Note: the PDK is modified. The flow below ran on IHP SG13G2 with a modified .lib file, in which the cells' delays, pin capacitances and power were randomly rescaled. The results are therefore not those of the original IHP SG13G2. The other PDK files (.lef, .gds, wire RC) are unchanged.

<file path="config.mk">
export PLATFORM = ihp-sg13g2
export DESIGN_NAME = demux_1x2_tdm
export DESIGN_NICKNAME = d
export VERILOG_FILES = /design/src/rtl/demux_1x2_tdm.sv
export SDC_FILE = /design/constraint.sdc
export NUM_CORES = 1
export LEC_CHECK = 0
export BUFFER_PORTS_ARGS = -buffer_cell sg13g2_buf_4
export CORE_MARGIN = 20
export CORE_UTILIZATION = 54
export DETAILED_ROUTE_END_ITERATION = 16
export LIB_FILES = /design/modified/sg13g2_stdcell_typ_1p20V_25C.lib
export PLACE_DENSITY = 0.89
export SYNTH_ARGS = -nofsm -noshare
export SYNTH_HDL_FRONTEND = slang
export SYNTH_SLANG_ARGS = --single-unit
</file>
<file path="constraint.sdc">
create_clock -name clk -period 1.7 [get_ports clk]
set_input_delay 0.34 -clock clk [delete_from_list [all_inputs] [get_ports clk]]
set_output_delay 0.34 -clock clk [all_outputs]
set_load 0.005 [all_outputs]
</file>
<file path="src/rtl/demux_1x2_tdm.sv">
// demux_1x2_tdm: two-channel time-division demultiplexer.
// Routes each accepted word to one of two per-channel FIFOs by its select tag
// and flags violations of strict tag alternation with a registered pulse.
// Optional build macro DEMUX_ERRCNT_EN adds a saturating 8-bit violation
// counter on port err_count.
module demux_1x2_tdm #(
    parameter int WIDTH = 8,
    parameter int DEPTH = 4
) (
    input  logic             clk,
    input  logic             rst,
    input  logic [WIDTH-1:0] in_data,
    input  logic             in_sel,
    input  logic             in_valid,
    output logic             in_ready,
    output logic [WIDTH-1:0] out0_data,
    output logic             out0_valid,
    input  logic             out0_ready,
    output logic [WIDTH-1:0] out1_data,
    output logic             out1_valid,
    input  logic             out1_ready,
    output logic             seq_err
`ifdef DEMUX_ERRCNT_EN
    ,
    output logic [7:0]       err_count
`endif
);

    localparam int AW = (DEPTH > 1) ? $clog2(DEPTH) : 1;
    localparam logic [AW:0] FULL_COUNT = (AW + 1)'(DEPTH);

    typedef enum logic [1:0] {
        SYNC = 2'd0,
        EXP0 = 2'd1,
        EXP1 = 2'd2
    } seq_state_t;

    seq_state_t state, state_next;
    logic       err_next;
    logic       accept;
    logic [1:0] full;
    logic [1:0] empty;
    logic [1:0] push;
    logic [1:0] pop;
    logic [1:0] out_ready;
    logic [WIDTH-1:0] head [2];

    assign out_ready = {out1_ready, out0_ready};

    // Input handshake: readiness depends only on the selected FIFO's fill state.
    always_comb begin
        in_ready = !full[in_sel];
        accept   = in_valid && in_ready;
        push     = '0;
        push[0]  = accept && !in_sel;
        push[1]  = accept && in_sel;
        pop      = ~empty & out_ready;
    end

    for (genvar c = 0; c < 2; c++) begin : g_ch
        logic [WIDTH-1:0] mem [DEPTH];
        logic [AW-1:0]    wr_ptr;
        logic [AW-1:0]    rd_ptr;
        logic [AW:0]      count;

        assign full[c]  = (count == FULL_COUNT);
        assign empty[c] = (count == '0);
        assign head[c]  = mem[rd_ptr];

        // Per-channel FIFO storage, pointers (wrap modulo DEPTH) and occupancy.
        always_ff @(posedge clk) begin
            if (rst) begin
                for (int unsigned i = 0; i < DEPTH; i++) begin
                    mem[i] <= '0;
                end
                wr_ptr <= '0;
                rd_ptr <= '0;
                count  <= '0;
            end else begin
                if (push[c]) begin
                    mem[wr_ptr] <= in_data;
                    wr_ptr      <= wr_ptr + 1'b1;
                end
                if (pop[c]) begin
                    rd_ptr <= rd_ptr + 1'b1;
                end
                case ({push[c], pop[c]})
                    2'b10:   count <= count + 1'b1;
                    2'b01:   count <= count - 1'b1;
                    default: count <= count;
                endcase
            end
        end
    end

    assign out0_data  = head[0];
    assign out1_data  = head[1];
    assign out0_valid = !empty[0];
    assign out1_valid = !empty[1];

    // Sequence FSM state register and registered violation pulse.
    always_ff @(posedge clk) begin
        if (rst) begin
            state   <= SYNC;
            seq_err <= 1'b0;
        end else begin
            state   <= state_next;
            seq_err <= err_next;
        end
    end

    // Next-state and violation detection; a mismatch resyncs by staying put.
    always_comb begin
        state_next = state;
        err_next   = 1'b0;
        if (accept) begin
            case (state)
                SYNC:    state_next = in_sel ? EXP0 : EXP1;
                EXP0: begin
                    if (in_sel) err_next   = 1'b1;
                    else        state_next = EXP1;
                end
                EXP1: begin
                    if (!in_sel) err_next   = 1'b1;
                    else         state_next = EXP0;
                end
                default: state_next = SYNC;
            endcase
        end
    end

`ifdef DEMUX_ERRCNT_EN
    // Saturating violation counter, aligned with the seq_err pulse.
    always_ff @(posedge clk) begin
        if (rst) begin
            err_count <= '0;
        end else if (err_next && (err_count != 8'hFF)) begin
            err_count <= err_count + 8'd1;
        end
    end
`endif

endmodule

</file>
<file path="ihp-sg13g2_excerpts/config.mk">
# Excerpt of ihp-sg13g2/config.mk
# The design's config.mk overrides what is set with ?=.
export DONT_USE_CELLS += \
sg13g2_lgcp_1 \
sg13g2_sighold \
sg13g2_slgcp_1 \
sg13g2_dfrbp_2
export MIN_ROUTING_LAYER    ?= Metal2
export MAX_ROUTING_LAYER    ?= Metal5
</file>
<file path="ihp-sg13g2_excerpts/tech.lef">
# Excerpt of ihp-sg13g2/lef/sg13g2_tech.lef
LAYER Metal2
  TYPE ROUTING ;
  DIRECTION VERTICAL ;
  PITCH 0.48 ;
  WIDTH 0.20 ;
END Metal2
LAYER Metal3
  TYPE ROUTING ;
  DIRECTION HORIZONTAL ;
  PITCH 0.42 ;
  WIDTH 0.20 ;
END Metal3
LAYER Metal4
  TYPE ROUTING ;
  DIRECTION VERTICAL ;
  PITCH 0.48 ;
  WIDTH 0.20 ;
END Metal4
LAYER Metal5
  TYPE ROUTING ;
  DIRECTION HORIZONTAL ;
  PITCH 0.42 ;
  WIDTH 0.20 ;
END Metal5
# Excerpt of ihp-sg13g2/lef/sg13g2_stdcell.lef
SITE CoreSite
  CLASS CORE ;
  SIZE 0.48 BY 3.78 ;
END CoreSite
</file>
<file path="ihp-sg13g2_excerpts/setRC.tcl">
# Excerpt of ihp-sg13g2/setRC.tcl
# kohm/um and pF/um, for estimates until the routed wires are extracted.
set_layer_rc -layer Metal2 -resistance 2.53519E-03 -capacitance 1.69121E-04
set_layer_rc -layer Metal3 -resistance 1.54329E-03 -capacitance 1.82832E-04
set_layer_rc -layer Metal4 -resistance 6.31424E-04 -capacitance 1.66454E-04
set_layer_rc -layer Metal5 -resistance 6.84051E-04 -capacitance 8.57431E-05
set_wire_rc -signal -resistance 2.07259E-03 -capacitance 1.73072E-04
set_wire_rc -clock -resistance 2.48603E-03 -capacitance 1.44812E-04
</file>
<file path="ihp-sg13g2_excerpts/modified/cells.lib">
/* modified .lib (not the original values) */
/* Excerpt of the modified library that the flow read. It holds, for a selection of cell families,
   the type with the most instances after synthesis (run 1). It also covers part of the worst setup
   path after layout (run 1). Some of that path's arcs have their delay table, with only the index
   points near the path's slews and loads. Of an arc's conditions, only those that set its delay on
   the path are kept. Further tables are examples, with their first few index points only.
   Everything else is left out. */
/* /design/modified/sg13g2_stdcell_typ_1p20V_25C.lib (modified) */
library (sg13g2_stdcell_typ_1p20V_25C) {
  delay_model : table_lookup;
  capacitive_load_unit (1,pf);
  leakage_power_unit : "1pW";
  time_unit : "1ns";
  voltage_unit : "1V";
  nom_voltage : 1.2;
  power_lut_template (POWER_7x7ds1) {
    variable_1 : input_transition_time;
    variable_2 : total_output_net_capacitance;
  }
  lu_table_template (TIMING_DELAY_7x7ds1) {
    variable_1 : input_net_transition;
    variable_2 : total_output_net_capacitance;
  }
  power_lut_template (passive_POWER_7x1ds1) {
    variable_1 : input_transition_time;
  }
  cell (sg13g2_a21oi_1) {
    area : 9.072;
    cell_leakage_power : 113.332;
    pin (Y) {
      direction : "output";
      function : "!((A1*A2)+B1)";
      timing () {
        related_pin : "A1";
        timing_sense : negative_unate;
        timing_type : combinational;
        cell_rise (TIMING_DELAY_7x7ds1) {
          index_1 ("0.0186, 0.0966, 0.174");
          index_2 ("0.001, 0.0234");
          values ( \
            "0.0633288, 0.241249", \
            "0.0980745, 0.285069", \
            "0.117094, 0.32191" \
          );
        }
      }
      internal_power () {
        related_pin : "B1";
        rise_power (POWER_7x7ds1) {
          index_1 ("0.0186, 0.0966, 0.174");
          index_2 ("0.001, 0.0234");
          values ( \
            "0.00182997, 0.00219508", \
            "0.00178146, 0.00199201", \
            "0.00190712, 0.00192954" \
          );
        }
      }
    }
    pin (A1) {
      direction : "input";
      capacitance : 0.00301392;
    }
    pin (A2) {
      direction : "input";
      capacitance : 0.00304949;
    }
    pin (B1) {
      direction : "input";
      capacitance : 0.00287829;
    }
  }
  cell (sg13g2_and2_1) {
    area : 9.072;
    cell_leakage_power : 228.433;
    pin (X) {
      direction : "output";
      function : "(A*B)";
      timing () {
        related_pin : "A";
        timing_sense : positive_unate;
        timing_type : combinational;
        cell_rise (TIMING_DELAY_7x7ds1) {
          index_1 ("0.0186, 0.0966");
          index_2 ("0.001, 0.0234, 0.039");
          values ( \
            "0.0629826, 0.128328, 0.169846", \
            "0.0935628, 0.159833, 0.201278" \
          );
        }
      }
    }
    pin (A) {
      direction : "input";
      capacitance : 0.00246628;
    }
    pin (B) {
      direction : "input";
      capacitance : 0.00246004;
    }
  }
  cell (sg13g2_buf_1) {
    area : 7.2576;
    cell_leakage_power : 150.031;
    pin (X) {
      direction : "output";
      function : "A";
    }
    pin (A) {
      direction : "input";
      capacitance : 0.00226339;
    }
  }
  cell (sg13g2_buf_4) {
    area : 14.5152;
    pin (X) {
      direction : "output";
      function : "A";
      timing () {
        related_pin : "A";
        timing_sense : positive_unate;
        timing_type : combinational;
        cell_fall (TIMING_DELAY_7x7ds1) {
          index_1 ("0.0186, 0.0966");
          index_2 ("0.001, 0.0936");
          values ( \
            "0.107405, 0.217831", \
            "0.171734, 0.283895" \
          );
        }
      }
    }
    pin (A) {
      direction : "input";
      capacitance : 0.00370215;
    }
  }
  cell (sg13g2_dfrbpq_1) {
    area : 48.9888;
    cell_leakage_power : 934.244;
    pin (Q) {
      direction : "output";
      function : "IQ";
    }
    pin (CLK) {
      direction : "input";
      capacitance : 0.00362828;
      internal_power () {
        rise_power (passive_POWER_7x1ds1) {
          index_1 ("0.0186, 0.0966, 0.174");
          values ( \
            "0.0114887, 0.0110869, 0.0111144" \
          );
        }
      }
    }
    pin (D) {
      direction : "input";
      capacitance : 0.0018597;
    }
    pin (RESET_B) {
      direction : "input";
      capacitance : 0.00666352;
    }
    ff (IQ,IQN) {
      clear : "RESET_B'";
      clocked_on : "CLK";
      next_state : "D";
    }
  }
  cell (sg13g2_dfrbpq_2) {
    area : 50.8032;
    pin (Q) {
      direction : "output";
      function : "IQ";
      timing () {
        related_pin : "CLK";
        timing_sense : non_unate;
        timing_type : rising_edge;
        cell_rise (TIMING_DELAY_7x7ds1) {
          index_1 ("0.0186, 0.0966, 0.174");
          index_2 ("0.078, 0.1296");
          values ( \
            "0.265836, 0.333147", \
            "0.301092, 0.368492", \
            "0.325185, 0.39246" \
          );
        }
      }
    }
    pin (CLK) {
      direction : "input";
      capacitance : 0.00364057;
    }
    pin (D) {
      direction : "input";
      capacitance : 0.0018645;
    }
    pin (RESET_B) {
      direction : "input";
      capacitance : 0.00672124;
    }
    ff (IQ,IQN) {
      clear : "RESET_B'";
      clocked_on : "CLK";
      next_state : "D";
    }
  }
  cell (sg13g2_inv_1) {
    area : 5.4432;
    cell_leakage_power : 57.3329;
    pin (Y) {
      direction : "output";
      function : "!(A)";
      timing () {
        related_pin : "A";
        timing_sense : negative_unate;
        timing_type : combinational;
        cell_rise (TIMING_DELAY_7x7ds1) {
          index_1 ("0.0186, 0.0966");
          index_2 ("0.001, 0.0234, 0.039");
          values ( \
            "0.0324922, 0.134137, 0.202456", \
            "0.0629368, 0.201259, 0.2723" \
          );
        }
      }
    }
    pin (A) {
      direction : "input";
      capacitance : 0.00358431;
    }
  }
  cell (sg13g2_mux2_1) {
    area : 18.144;
    cell_leakage_power : 305.46;
    pin (X) {
      direction : "output";
      function : "(!S*A0)+(S*A1)";
      internal_power () {
        related_pin : "S";
        rise_power (POWER_7x7ds1) {
          index_1 ("0.0186, 0.0966");
          index_2 ("0.001, 0.0234, 0.039");
          values ( \
            "0.00880447, 0.00917365, 0.00920032", \
            "0.00871587, 0.00906633, 0.00912298" \
          );
        }
      }
    }
    pin (A0) {
      direction : "input";
      capacitance : 0.00266933;
    }
    pin (A1) {
      direction : "input";
      capacitance : 0.00276923;
    }
    pin (S) {
      direction : "input";
      capacitance : 0.0048483;
    }
  }
  cell (sg13g2_mux4_1) {
    area : 38.1024;
    pin (X) {
      direction : "output";
      function : "(A0*(!S0*!S1))+(A1*(S0*!S1))+(A2*(!S0*S1))+(A3*(S0*S1))";
      timing () {
        related_pin : "S0";
        timing_sense : negative_unate;
        timing_type : combinational;
        when : "(A2 * !A3 * S1)";
        cell_fall (TIMING_DELAY_7x7ds1) {
          index_1 ("0.0966, 0.174, 0.3294");
          index_2 ("0.001, 0.0234, 0.039");
          values ( \
            "0.278969, 0.375125, 0.423122", \
            "0.309025, 0.405076, 0.452552", \
            "0.353249, 0.449073, 0.496356" \
          );
        }
      }
    }
    pin (A0) {
      direction : "input";
      capacitance : 0.0026711;
    }
    pin (A1) {
      direction : "input";
      capacitance : 0.00264935;
    }
    pin (A2) {
      direction : "input";
      capacitance : 0.00266981;
    }
    pin (A3) {
      direction : "input";
      capacitance : 0.0027291;
    }
    pin (S0) {
      direction : "input";
      capacitance : 0.00791883;
    }
    pin (S1) {
      direction : "input";
      capacitance : 0.00481733;
    }
  }
  cell (sg13g2_nand4_1) {
    area : 10.8864;
    cell_leakage_power : 108.97;
    pin (Y) {
      direction : "output";
      function : "!(A*B*C*D)";
      timing () {
        related_pin : "A";
        timing_sense : negative_unate;
        timing_type : combinational;
        cell_rise (TIMING_DELAY_7x7ds1) {
          index_1 ("0.0186, 0.0966");
          index_2 ("0.001, 0.0234, 0.039");
          values ( \
            "0.0397914, 0.132499, 0.195624", \
            "0.0766869, 0.195637, 0.260668" \
          );
        }
      }
    }
    pin (A) {
      direction : "input";
      capacitance : 0.00301458;
    }
    pin (B) {
      direction : "input";
      capacitance : 0.00316086;
    }
    pin (C) {
      direction : "input";
      capacitance : 0.00318052;
    }
    pin (D) {
      direction : "input";
      capacitance : 0.00314931;
    }
  }
  cell (sg13g2_nor2b_1) {
    area : 9.072;
    cell_leakage_power : 196.69;
    pin (Y) {
      direction : "output";
      function : "!(A+!B_N)";
      timing () {
        related_pin : "A";
        timing_sense : negative_unate;
        timing_type : combinational;
        cell_rise (TIMING_DELAY_7x7ds1) {
          index_1 ("0.0186, 0.0966");
          index_2 ("0.001, 0.0234, 0.039");
          values ( \
            "0.0469783, 0.223557, 0.34348", \
            "0.077478, 0.270469, 0.390545" \
          );
        }
      }
    }
    pin (A) {
      direction : "input";
      capacitance : 0.00339124;
    }
    pin (B_N) {
      direction : "input";
      capacitance : 0.00262848;
    }
  }
  cell (sg13g2_o21ai_1) {
    area : 9.072;
    cell_leakage_power : 169.698;
    pin (Y) {
      direction : "output";
      function : "!((A1+A2)*B1)";
      timing () {
        related_pin : "A1";
        timing_sense : negative_unate;
        timing_type : combinational;
        cell_rise (TIMING_DELAY_7x7ds1) {
          index_1 ("0.0186, 0.0966, 0.174");
          index_2 ("0.001, 0.0234, 0.039");
          values ( \
            "0.0842203, 0.28177, 0.41704", \
            "0.120139, 0.3226, 0.458227", \
            "0.143494, 0.357544, 0.493667" \
          );
        }
      }
    }
    pin (A1) {
      direction : "input";
      capacitance : 0.00418072;
    }
    pin (A2) {
      direction : "input";
      capacitance : 0.00414234;
    }
    pin (B1) {
      direction : "input";
      capacitance : 0.00397994;
    }
  }
  cell (sg13g2_or4_1) {
    area : 14.5152;
    cell_leakage_power : 183.681;
    pin (X) {
      direction : "output";
      function : "(A+B+C+D)";
      timing () {
        related_pin : "A";
        timing_sense : positive_unate;
        timing_type : combinational;
        cell_rise (TIMING_DELAY_7x7ds1) {
          index_1 ("0.0186, 0.0966, 0.174");
          index_2 ("0.001, 0.0234");
          values ( \
            "0.122265, 0.248316", \
            "0.20024, 0.326014", \
            "0.254122, 0.382131" \
          );
        }
      }
    }
    pin (A) {
      direction : "input";
      capacitance : 0.00263961;
    }
    pin (B) {
      direction : "input";
      capacitance : 0.00254709;
    }
    pin (C) {
      direction : "input";
      capacitance : 0.00251368;
    }
    pin (D) {
      direction : "input";
      capacitance : 0.00242994;
    }
  }
  cell (sg13g2_tiehi) {
    area : 7.2576;
    cell_leakage_power : 57.4854;
    pin (L_HI) {
      direction : "output";
      function : "1";
    }
  }
  cell (sg13g2_xor2_1) {
    area : 14.5152;
    cell_leakage_power : 243.958;
    pin (X) {
      direction : "output";
      function : "(A^B)";
      timing () {
        related_pin : "A";
        timing_sense : non_unate;
        timing_type : combinational;
        cell_rise (TIMING_DELAY_7x7ds1) {
          index_1 ("0.0186, 0.0966, 0.174");
          index_2 ("0.001, 0.0234, 0.039");
          values ( \
            "0.0681224, 0.221174, 0.325998", \
            "0.101314, 0.25957, 0.364735", \
            "0.121626, 0.291891, 0.397937" \
          );
        }
      }
    }
    pin (A) {
      direction : "input";
      capacitance : 0.00637725;
    }
    pin (B) {
      direction : "input";
      capacitance : 0.00570053;
    }
  }
}
</file>
Results with the modified .lib:
# ---- Word-level counts from Yosys, hierarchy flattened
# Memories as Yosys holds them, arrays and structs flattened. A register that Yosys moved wholly into a read port is not among the register bits.
# Cells that the tools add are included.
dict set report totals {
  register_bits 17
  ram_bits 64
  wordCells 77
  memories 2
}
# memory words width rd rd_clocked_by_memory_dff wr line
set mem_list {}
lappend mem_list {{g_ch[0].mem} 4 8 1 1 4 61} ;# logic [WIDTH-1:0] mem [DEPTH];
lappend mem_list {{g_ch[1].mem} 4 8 1 1 4 61}
dict set report op_classes {
  n_addsub 8
  order_cmp 1
  eq_ne 10
  n_mux 29
  bitwise_logic 3
  reduce_logical 16
}
# operator n
set op_table {}
lappend op_table {{two-way mux 2 bit} 9}
lappend op_table {{two-way mux 8 bit} 2}
lappend op_table {{OR reduction 8 bit} 2}
lappend op_table {{two-way mux 1 bit} 14}
lappend op_table {{case mux 3 bit (2 select lines)} 2}
lappend op_table {{adder 2 x 1 -> 2 bit, second input constant} 4}
lappend op_table {{adder 3 x 1 -> 3 bit, second input constant} 2}
lappend op_table {{== test 2 x 1 -> 1 bit, second input constant} 3}
lappend op_table {{== test 2 bit, second input constant} 3}
lappend op_table {{== test 3 bit, second input constant} 2}
lappend op_table {{logical NOT 3 bit} 2}
lappend op_table {{case mux 2 bit (3 select lines)} 1}
lappend op_table {{subtractor 3 x 1 -> 3 bit, second input constant} 2}
lappend op_table {{logical NOT 1 bit} 4}
lappend op_table {{inequality test 2 bit, second input constant} 2}
lappend op_table {{nonzero test 2 bit} 2}
lappend op_table {{logical AND 1 bit} 3}
lappend op_table {{AND reduction 3 bit} 1}
lappend op_table {{bitwise AND 2 bit} 1}
lappend op_table {{logical NOT 2 bit} 1}
lappend op_table {{less-than comparator 1 x 2 -> 1 bit, second input constant} 1}
lappend op_table {{NOT 2 bit} 1}
lappend op_table {{case mux 1 bit (2 select lines)} 1}
lappend op_table {{OR reduction 2 bit} 1}
lappend op_table {{NOT 1 bit} 1}

# ---- Longest topological paths before layout
# Gate-level depths: netlist (run 1).
dict set report logic_depth {
  word_depth 11
  mapped_depth 7
  ltp_nobuf 4
}

# ---- Least setup slack after synthesis (run 1)
# OpenSTA, ideal clock, no wires.
dict set report synth_timing {
  kind {input-to-reg}
  from {input port in_sel}
  to {memory g_ch[0].mem[3][0]}
  setup_time_ns 0.132
  arrival_time_ns 1.460
  slack_ns 0.108
  stages 7
  path_cell_list {buf_16 -> nand2b_2 -> a221oi_1 -> buf_8 -> buf_16 -> nand3_1 -> a21oi_2}
}
# element line
set synth_rtl {}
lappend synth_rtl {{from (decl)} 13} ;# input logic in_sel,
lappend synth_rtl {{to (decl)} 61}

# ---- Use of the excerpt's cells after synthesis (run 1)
# cell n area_um2
set synth_cells_by_type {}
lappend synth_cells_by_type {dfrbpq_1 85 4164.0}
lappend synth_cells_by_type {a21oi_1 43 390.1}
lappend synth_cells_by_type {nor2b_1 38 344.7}
lappend synth_cells_by_type {nand4_1 27 293.9}
lappend synth_cells_by_type {o21ai_1 27 244.9}
lappend synth_cells_by_type {mux2_1 26 471.7}
lappend synth_cells_by_type {buf_1 19 137.9}
lappend synth_cells_by_type {mux4_1 16 609.6}
lappend synth_cells_by_type {inv_1 12 65.3}
lappend synth_cells_by_type {buf_4 9 130.6}
lappend synth_cells_by_type {xor2_1 7 101.6}
lappend synth_cells_by_type {and2_1 4 36.3}
lappend synth_cells_by_type {or4_1 2 29.0}
lappend synth_cells_by_type {tiehi 1 7.3}
lappend synth_cells_by_type {{other types (18)} 122 1422.5}
lappend synth_cells_by_type {total 438 8449.7}

# ---- Cell delays on the worst setup path of the routed design (run 1)
# Extracted parasitics: loads include the wires, and delays are computed at the effective capacitance, not at the whole load.
dict set report layout_launch {
  kind {reg-to-output}
  launch_clock_arrival_ns 0.6371
}
# cell arc edges wire_delay_in_ns in_slew_ns fanout output_load_pF arc_delay_ns
set layout_path_arcs {}
lappend layout_path_arcs {dfrbpq_2 {CLK to Q} {rise to rise} 0.0000 0.0760 8 0.1086 0.3301}
lappend layout_path_arcs {mux4_1 {S0 to X} {rise to fall} 0.0022 0.2120 1 0.0098 0.3574}
lappend layout_path_arcs {buf_4 {A to X} {fall to fall} 0.0002 0.0719 1 0.0082 0.1600}
dict set report layout_path_end {
  arrival_time_ns 1.4872
  required_ns 1.3600
  slack_ns -0.1272
}

Results with the modified .lib:
==> metrics.yaml, run 1 <==
drive_above_1_share_pct: 16.8
most-common-layout-cells: "tiehi (85), dfrbpq_1 (77), buf_1 (54)"
drt_iter0_markers: 215
clkLatencyLatePin_ns: 0.64
use_metal2_pct: 21.5
crit_path_max_incr_delay_ns: 0.36
crit_type: "register to primary output"
synth_cell_types: 32
peakVddDrop_mv: 8.26
viasPerCell: 6.06
die_area_um2: 27300
grt_max_degree: 17
post-place-ws_ns: -0.106
crit_path_cell_trace: "mux4_1 -> buf_4"
seq_area_frac_synth_pct: 49.3
io_buffers: 33
postLayoutSetupSlackWorst_ns: -0.127
crit_family: "multiplexers"
cap_violations: 0
num_rows: 32
fin_nets: 618
worstPathArrival_ns: 1.49
cts_root_buf: "buf_4"
status: "finished, violations left"
vias: 3716
wl_per_cell_um: 25.3
power.density_cell_area_nw_per_um2: 473
relSlewSlack_pct: 86.0
synth_area_per_cell_um2: 19.3
area_growth_pct: 20.9
slowest_stage: "mux4_1"
ctsHtreeMaxLevel: 4
required_ns: 1.36
period_share_pct: 107
wl_um: 15500
ios: 34
synthCells: 438
fp.coreArea_um2: 15100
dr.pass1.iters: 4
hold_class: "input pin to register"
synth_ff_type: "dfrbpq_1"
fillCellCount: 652
grt_pass1_wl_um: 24000
netlist_area_um2: 8450
diodes: 0
yosys_warnings: 1
die_h_um: 165
cts-buffers-inserted: 17
num_tap_cells: 0
clock_path_buffers: 2
slew_violations: 0
hold_violations: 0
place_congestion: 0.475
grt_use_metal4_pct: 0.355
overflow: 0
tightestPinTransition_ns: 0.350
skew_ns: 0.00370
cts_tree: "done"
grt_pass1_vias: 3634
final_core_utilization_pct: 67.7
cts_sinks: 85
drv_fanout: 1
finalSetupViolations: 18
critical_path.startpoint_type: "register"
rsz0062_at_grt: "true"
cp-end-kind: "primary output"
final_common_cell: "tiehi"
critPathBufInv: 1
dieWidth_um: 165
grt_busiest_layer: "Metal2"
power_leakage_nw: 435
min_period_ns: 1.83
cp_max_fo: 8
drc_errors: 0
ys_ff_latch: 85
start_util_pct: 56.0
antenna_left: 0
antenna_found_initial: 0
path_clk_slew_ns: 0.08
track_usage_pct: 7.85
metal3_usage_pct: 10.8
violations: "fanout limit, setup timing"
clock.fmax_ghz: 0.547
dp_hpwl_um: 11000
r2r_slack_ns: -0.01
-- power breakdown --
part           total [mW]  internal [mW]  switching [mW]
clock network        1.57          0.964           0.609
logic               0.373          0.191           0.182
registers            2.88           2.85          0.0350
-- cells in the mapped netlist, drive strengths merged (2+ instances only) --
cell | instances | area (um^2)
a21oi | 54 | 550
nor4 | 2 | 21.8
nor2 | 15 | 116
dfrbpq | 85 | 4160
o21ai | 27 | 245
mux2 | 26 | 472
a21o | 11 | 140
or4 | 2 | 29.0
nand2 | 26 | 189
xor2 | 7 | 102
or3 | 2 | 25.4
nand2b | 6 | 59.9
buf | 50 | 686
inv | 13 | 72.6
a221oi | 4 | 58.1
nand3b | 2 | 25.4
nand4 | 27 | 294
mux4 | 16 | 610
nor2b | 38 | 345
and4 | 2 | 29.0
nand3 | 16 | 145
xnor2 | 2 | 29.0
and2 | 4 | 36.3
-- worst paths after layout --
path / startpoint / to / cells after the start
max reg2reg: g_ch[0].wr_ptr[1]$_SDFFE_PP0P_ / g_ch[0].mem[3][7]$_DFFE_PP_ / 5
min: in_data[1] / g_ch[1].mem[3][1]$_DFFE_PP_ / 3
max: register / out0_data[7] / 2
min reg2reg: g_ch[1].count[1]$_SDFFE_PP0P_ / g_ch[1].count[1]$_SDFFE_PP0P_ / 1
-- registers in the layout, indices dropped and copies added (netlist names), named ones only --
| name | count |
|---|---|
| state | 2 |
| g_ch.count | 6 |
| g_ch.wr_ptr | 4 |
| g_ch.mem | 64 |
| seq_err | 1 |
| g_ch.rd_ptr | 4 |
-- worst min-delay path: cells and delay by family --
family	cells	cell delay, ns
AO/OA/AOI/OAI	1	0.09
buffers and inverters	1	0.13
AND/OR/NAND/NOR	1	0.07
-- per-layer routing --
metal,routed length (um),share of wire (%)
Metal5,0,0
Metal3,6010,39
Metal2,8380,54
Metal4,1140,7.3
-- cells by family after synthesis --
group	after synthesis	share of synthesized area (%)
compound gates	96	11.7
xor+xnor	9	1.55
buf+inv	63	8.98
flops	85	49.3
mux	42	12.8
other cells	1	0.0859
simple gates	142	15.6
-- through the flow --
stage / area (um^2) / hold WS (ns) / cells / setup TNS [ns] / power, mW
after global placement: 9350 / 0.321 / 562 / -0.125 / 3.27
after CTS: 10100 / 0.000626 / 604 / -2.02 / 4.83
after detailed placement: 9350 / 0.329 / 562 / -1.64 / 3.28
final: 10200 / 0.0210 / 613 / -1.46 / 4.83
after floorplan: 9060 / 0.309 / 522 / 0 / 3.20
after global routing: 10200 / 0.000191 / 613 / -3.56 / 4.96
-- layout make-up --
type | instances | area, um^2 | area share (%)
inverters | 13 | 72.6 | 0.710
flip-flops and latches | 85 | 4180 | 40.9
multi-input cells | 289 | 3520 | 34.4
tie cells | 85 | 617 | 6.04
repair buffers | 113 | 1280 | 12.5
clock buffers | 28 | 552 | 5.40
-- what timing repair did --
item	in CTS	in global routing
pin swaps	6	5
setup buffers	9	7
hold buffers	5	2
endpoints found under the hold margin	5	3
setup endpoints to repair	19	41
resized for setup	10	10
No activity file was read; power rests on OpenSTA's default activity.
==> run 2, diff against run 1 <==
--- a/config.mk
+++ b/config.mk
@@ -6,11 +6,12 @@
 export NUM_CORES = 1
 export LEC_CHECK = 0
 export BUFFER_PORTS_ARGS = -buffer_cell sg13g2_buf_4
-export CORE_MARGIN = 20
-export CORE_UTILIZATION = 54
+export CORE_ASPECT_RATIO = 1.75
+export CORE_MARGIN = 24
+export CORE_UTILIZATION = 40
 export DETAILED_ROUTE_END_ITERATION = 16
 export LIB_FILES = /design/modified/sg13g2_stdcell_typ_1p20V_25C.lib
-export PLACE_DENSITY = 0.89
+export PLACE_DENSITY = 0.71
 export SYNTH_ARGS = -nofsm -noshare
 export SYNTH_HDL_FRONTEND = slang
 export SYNTH_SLANG_ARGS = --single-unit
Results with the modified .lib:
==> run 2 against run 1 <==
  * The run still ends with fanout limit, setup timing unresolved
  * Non-clock buffer count fell by 13
  * Die area rose by 39%
  * Critical path depth did not move
  * Worst setup slack improved by 0.075 ns
  * Routed wire length rose by 1.5%
  * Largest cell class unchanged
==> metrics.yaml, run 2 (synthesis results as in run 1) <==
status: "finished, violations left"  # unchanged
violations: "fanout limit, setup timing"  # unchanged
grt_use_metal4_pct: 0.0942  # was 0.355%
diodes: 0  # unchanged
io_buffers: 33  # unchanged
postLayoutSetupSlackWorst_ns: -0.0526  # was -0.127 ns
stdcell_area_um2: 10500  # was 10200 um^2
post-place-ws_ns: -0.148  # was -0.106 ns
drive_above_1_share_pct: 18.3  # was 16.8%
vias: 3629  # was 3716
ctsHoldBuffers: 0  # was 5
grt_busiest_layer: "Metal2"  # unchanged
finalSetupViolations: 10  # was 18
switching_power_mw: 0.943  # was 0.826 mW
min_period_ns: 1.75  # was 1.83 ns
drt_iter0_markers: 210  # was 215
cts_root_buf: "buf_8"  # was buf_4
cp_max_fo: 8  # unchanged
drc_errors: 0  # unchanged
fin_nets: 605  # was 618
period_share_pct: 103  # was 107%
clock_path_buffers: 2  # unchanged
viasPerCell: 6.05  # was 6.06
slew_violations: 0  # unchanged
metal3_usage_pct: 7.45  # was 10.8%
area_growth_pct: 24.0  # was 20.9%
dp_hpwl_um: 12300  # was 11000 um
clock.fmax_ghz: 0.571  # was 0.547 GHz
cp-end-kind: "primary output"  # unchanged
most-common-layout-cells: "tiehi (85), dfrbpq_1 (77), a21oi_1 (43), buf_4 (43), buf_1 (42)"  # was tiehi (85), dfrbpq_1 (77), buf_1 (54)
grt_max_degree: 17  # unchanged
dieWidth_um: 158  # was 165 um
relSlewSlack_pct: 85.3  # was 86.0%
power.density_cell_area_nw_per_um2: 541  # was 473 nW/um^2
dr.pass1.iters: 5  # was 4
die_h_um: 240  # was 165 um
path_clk_slew_ns: 0.06  # was 0.08 ns
grt_pass1_vias: 3644  # was 3634
place_area_um2: 9420  # was 9350 um^2
tightestPinTransition_ns: 0.369  # was 0.350 ns
fp.coreArea_um2: 20700  # was 15100 um^2
sequentialPowerShare_pct: 51.1  # was 59.7%
cap_violations: 0  # unchanged
grt_pass1_wl_um: 24900  # was 24000 um
track_usage_pct: 5.92  # was 7.85%
ios: 34  # unchanged
overflow: 0  # unchanged
drv_fanout: 1  # unchanged
critical_path.startpoint_type: "register"  # unchanged
final_common_cell: "tiehi"  # unchanged
die_area_um2: 37900  # was 27300 um^2
use_metal2_pct: 17.1  # was 21.5%
cts_sinks: 85  # unchanged
place_congestion: 0.450  # was 0.475
clockPowerShare_pct: 42.5  # was 32.6%
clkLatencyLatePin_ns: 0.57  # was 0.64 ns
largest_register: "g_ch.mem"  # unchanged
start_util_pct: 40.9  # was 56.0%
wl_um: 15800  # was 15500 um
wl_per_cell_um: 26.3  # was 25.3 um
required_ns: 1.36  # about the same
num_tap_cells: 0  # unchanged
intPower_mw: 4.72  # was 4.00 mW
antenna_found_initial: 0  # unchanged
cts_tree: "done"  # unchanged
skew_ns: 0.0134  # was 0.00370 ns
hold_ws_ns: 0.0929  # was 0.0210 ns
largest_reg_flops: 64  # unchanged
cts-buffers-inserted: 17  # unchanged
antenna_left: 0  # unchanged
crit_type: "register to primary output"  # unchanged
hold_violations: 0  # unchanged
worstPathArrival_ns: 1.41  # was 1.49 ns
reg_top3: "g_ch.mem (64), g_ch.count (6)"  # unchanged
p_sw_share_pct: 16.6  # was 17.1%
ctsHtreeMaxLevel: 4  # unchanged
hold_class: "input pin to register"  # unchanged
power_frac_comb_pct: 6.4  # was 7.7%
power_leakage_nw: 763  # was 435 nW
peakVddDrop_mv: 5.87  # was 8.26 mV
num_rows: 50  # was 32
rsz0062_at_grt: "true"  # unchanged
run 2: changes by cell type in the layout (fill, tap and decap cells not counted), sizes merged:
cell / previous run / this run
buf: 134 / 128
dlygate4sd3: 7 / 0
run 2: area by class of cell:
class                      instances  area (um^2)
multi-input combinational        289         3520
tie                               85          617
sequential                        85         4180
inverter                          13         72.6
clock buffer                      28          909
timing repair buffer             100         1180
fill                            1147        10200
run 2: power groups by stage:
stage          Sequential (mW)  Combinational (mW)  Clock, mW
3_5_place_dp              2.95               0.350          0
2_1_floorplan             2.92               0.279          0
6_report                  2.90               0.362       2.41
4_1_cts                   2.89               0.357       2.44
3_3_place_gp              2.94               0.343          0
5_1_grt                   2.90               0.396       2.53
run 2: repair_timing:
| item | in CTS | in global routing |
|---|---|---|
| setup buffers | 10 | 5 |
| setup endpoints to repair | 19 | 54 |
| gates resized for setup | 8 | 8 |
| pin swaps | 6 | 7 |
run 2: critical path, cell delays in order, from the launching register on:
cell and delay, ns:
dfrbpq_2 0.32, mux4_1 0.37, buf_4 0.17
run 2: path summary, 6_finish.rpt:
check | slack (ns) | endpoint | depth (start not counted) | startpoint
setup / recovery | -0.05 | out1_data[0] | 2 | register
setup reg to reg | 0.10 | g_ch[0].mem[3][6]$_DFFE_PP_ | 5 | g_ch[0].count[2]$_SDFFE_PP0P_
hold reg to reg | 0.34 | g_ch[0].mem[0][1]$_SDFFCE_PN0P_ | 2 | g_ch[0].mem[0][1]$_SDFFCE_PN0P_
hold / removal | 0.09 | g_ch[1].mem[3][3]$_DFFE_PP_ | 3 | in_data[3]
run 2: stage by stage:
| stage | std cells | power [mW] | util [%] | setup TNS, ns |
|---|---|---|---|---|
| after detailed placement | 558 | 3.30 | 45.5 | -1.44 |
| after floorplan | 522 | 3.20 | - | 0 |
| after CTS | 596 | 5.69 | 50.4 | -0.824 |
| after global placement | 557 | 3.29 | 45.5 | -0.474 |
| after global routing | 600 | 5.82 | 50.7 | -1.55 |
| final | 600 | 5.67 | 50.7 | -0.211 |
run 2: per-layer routing:
layer	up-vias	wire length [um]
Metal5	-	0
Metal4	0	319
Metal3	83	5550
Metal2	1683	9890
Metal1	1863	-
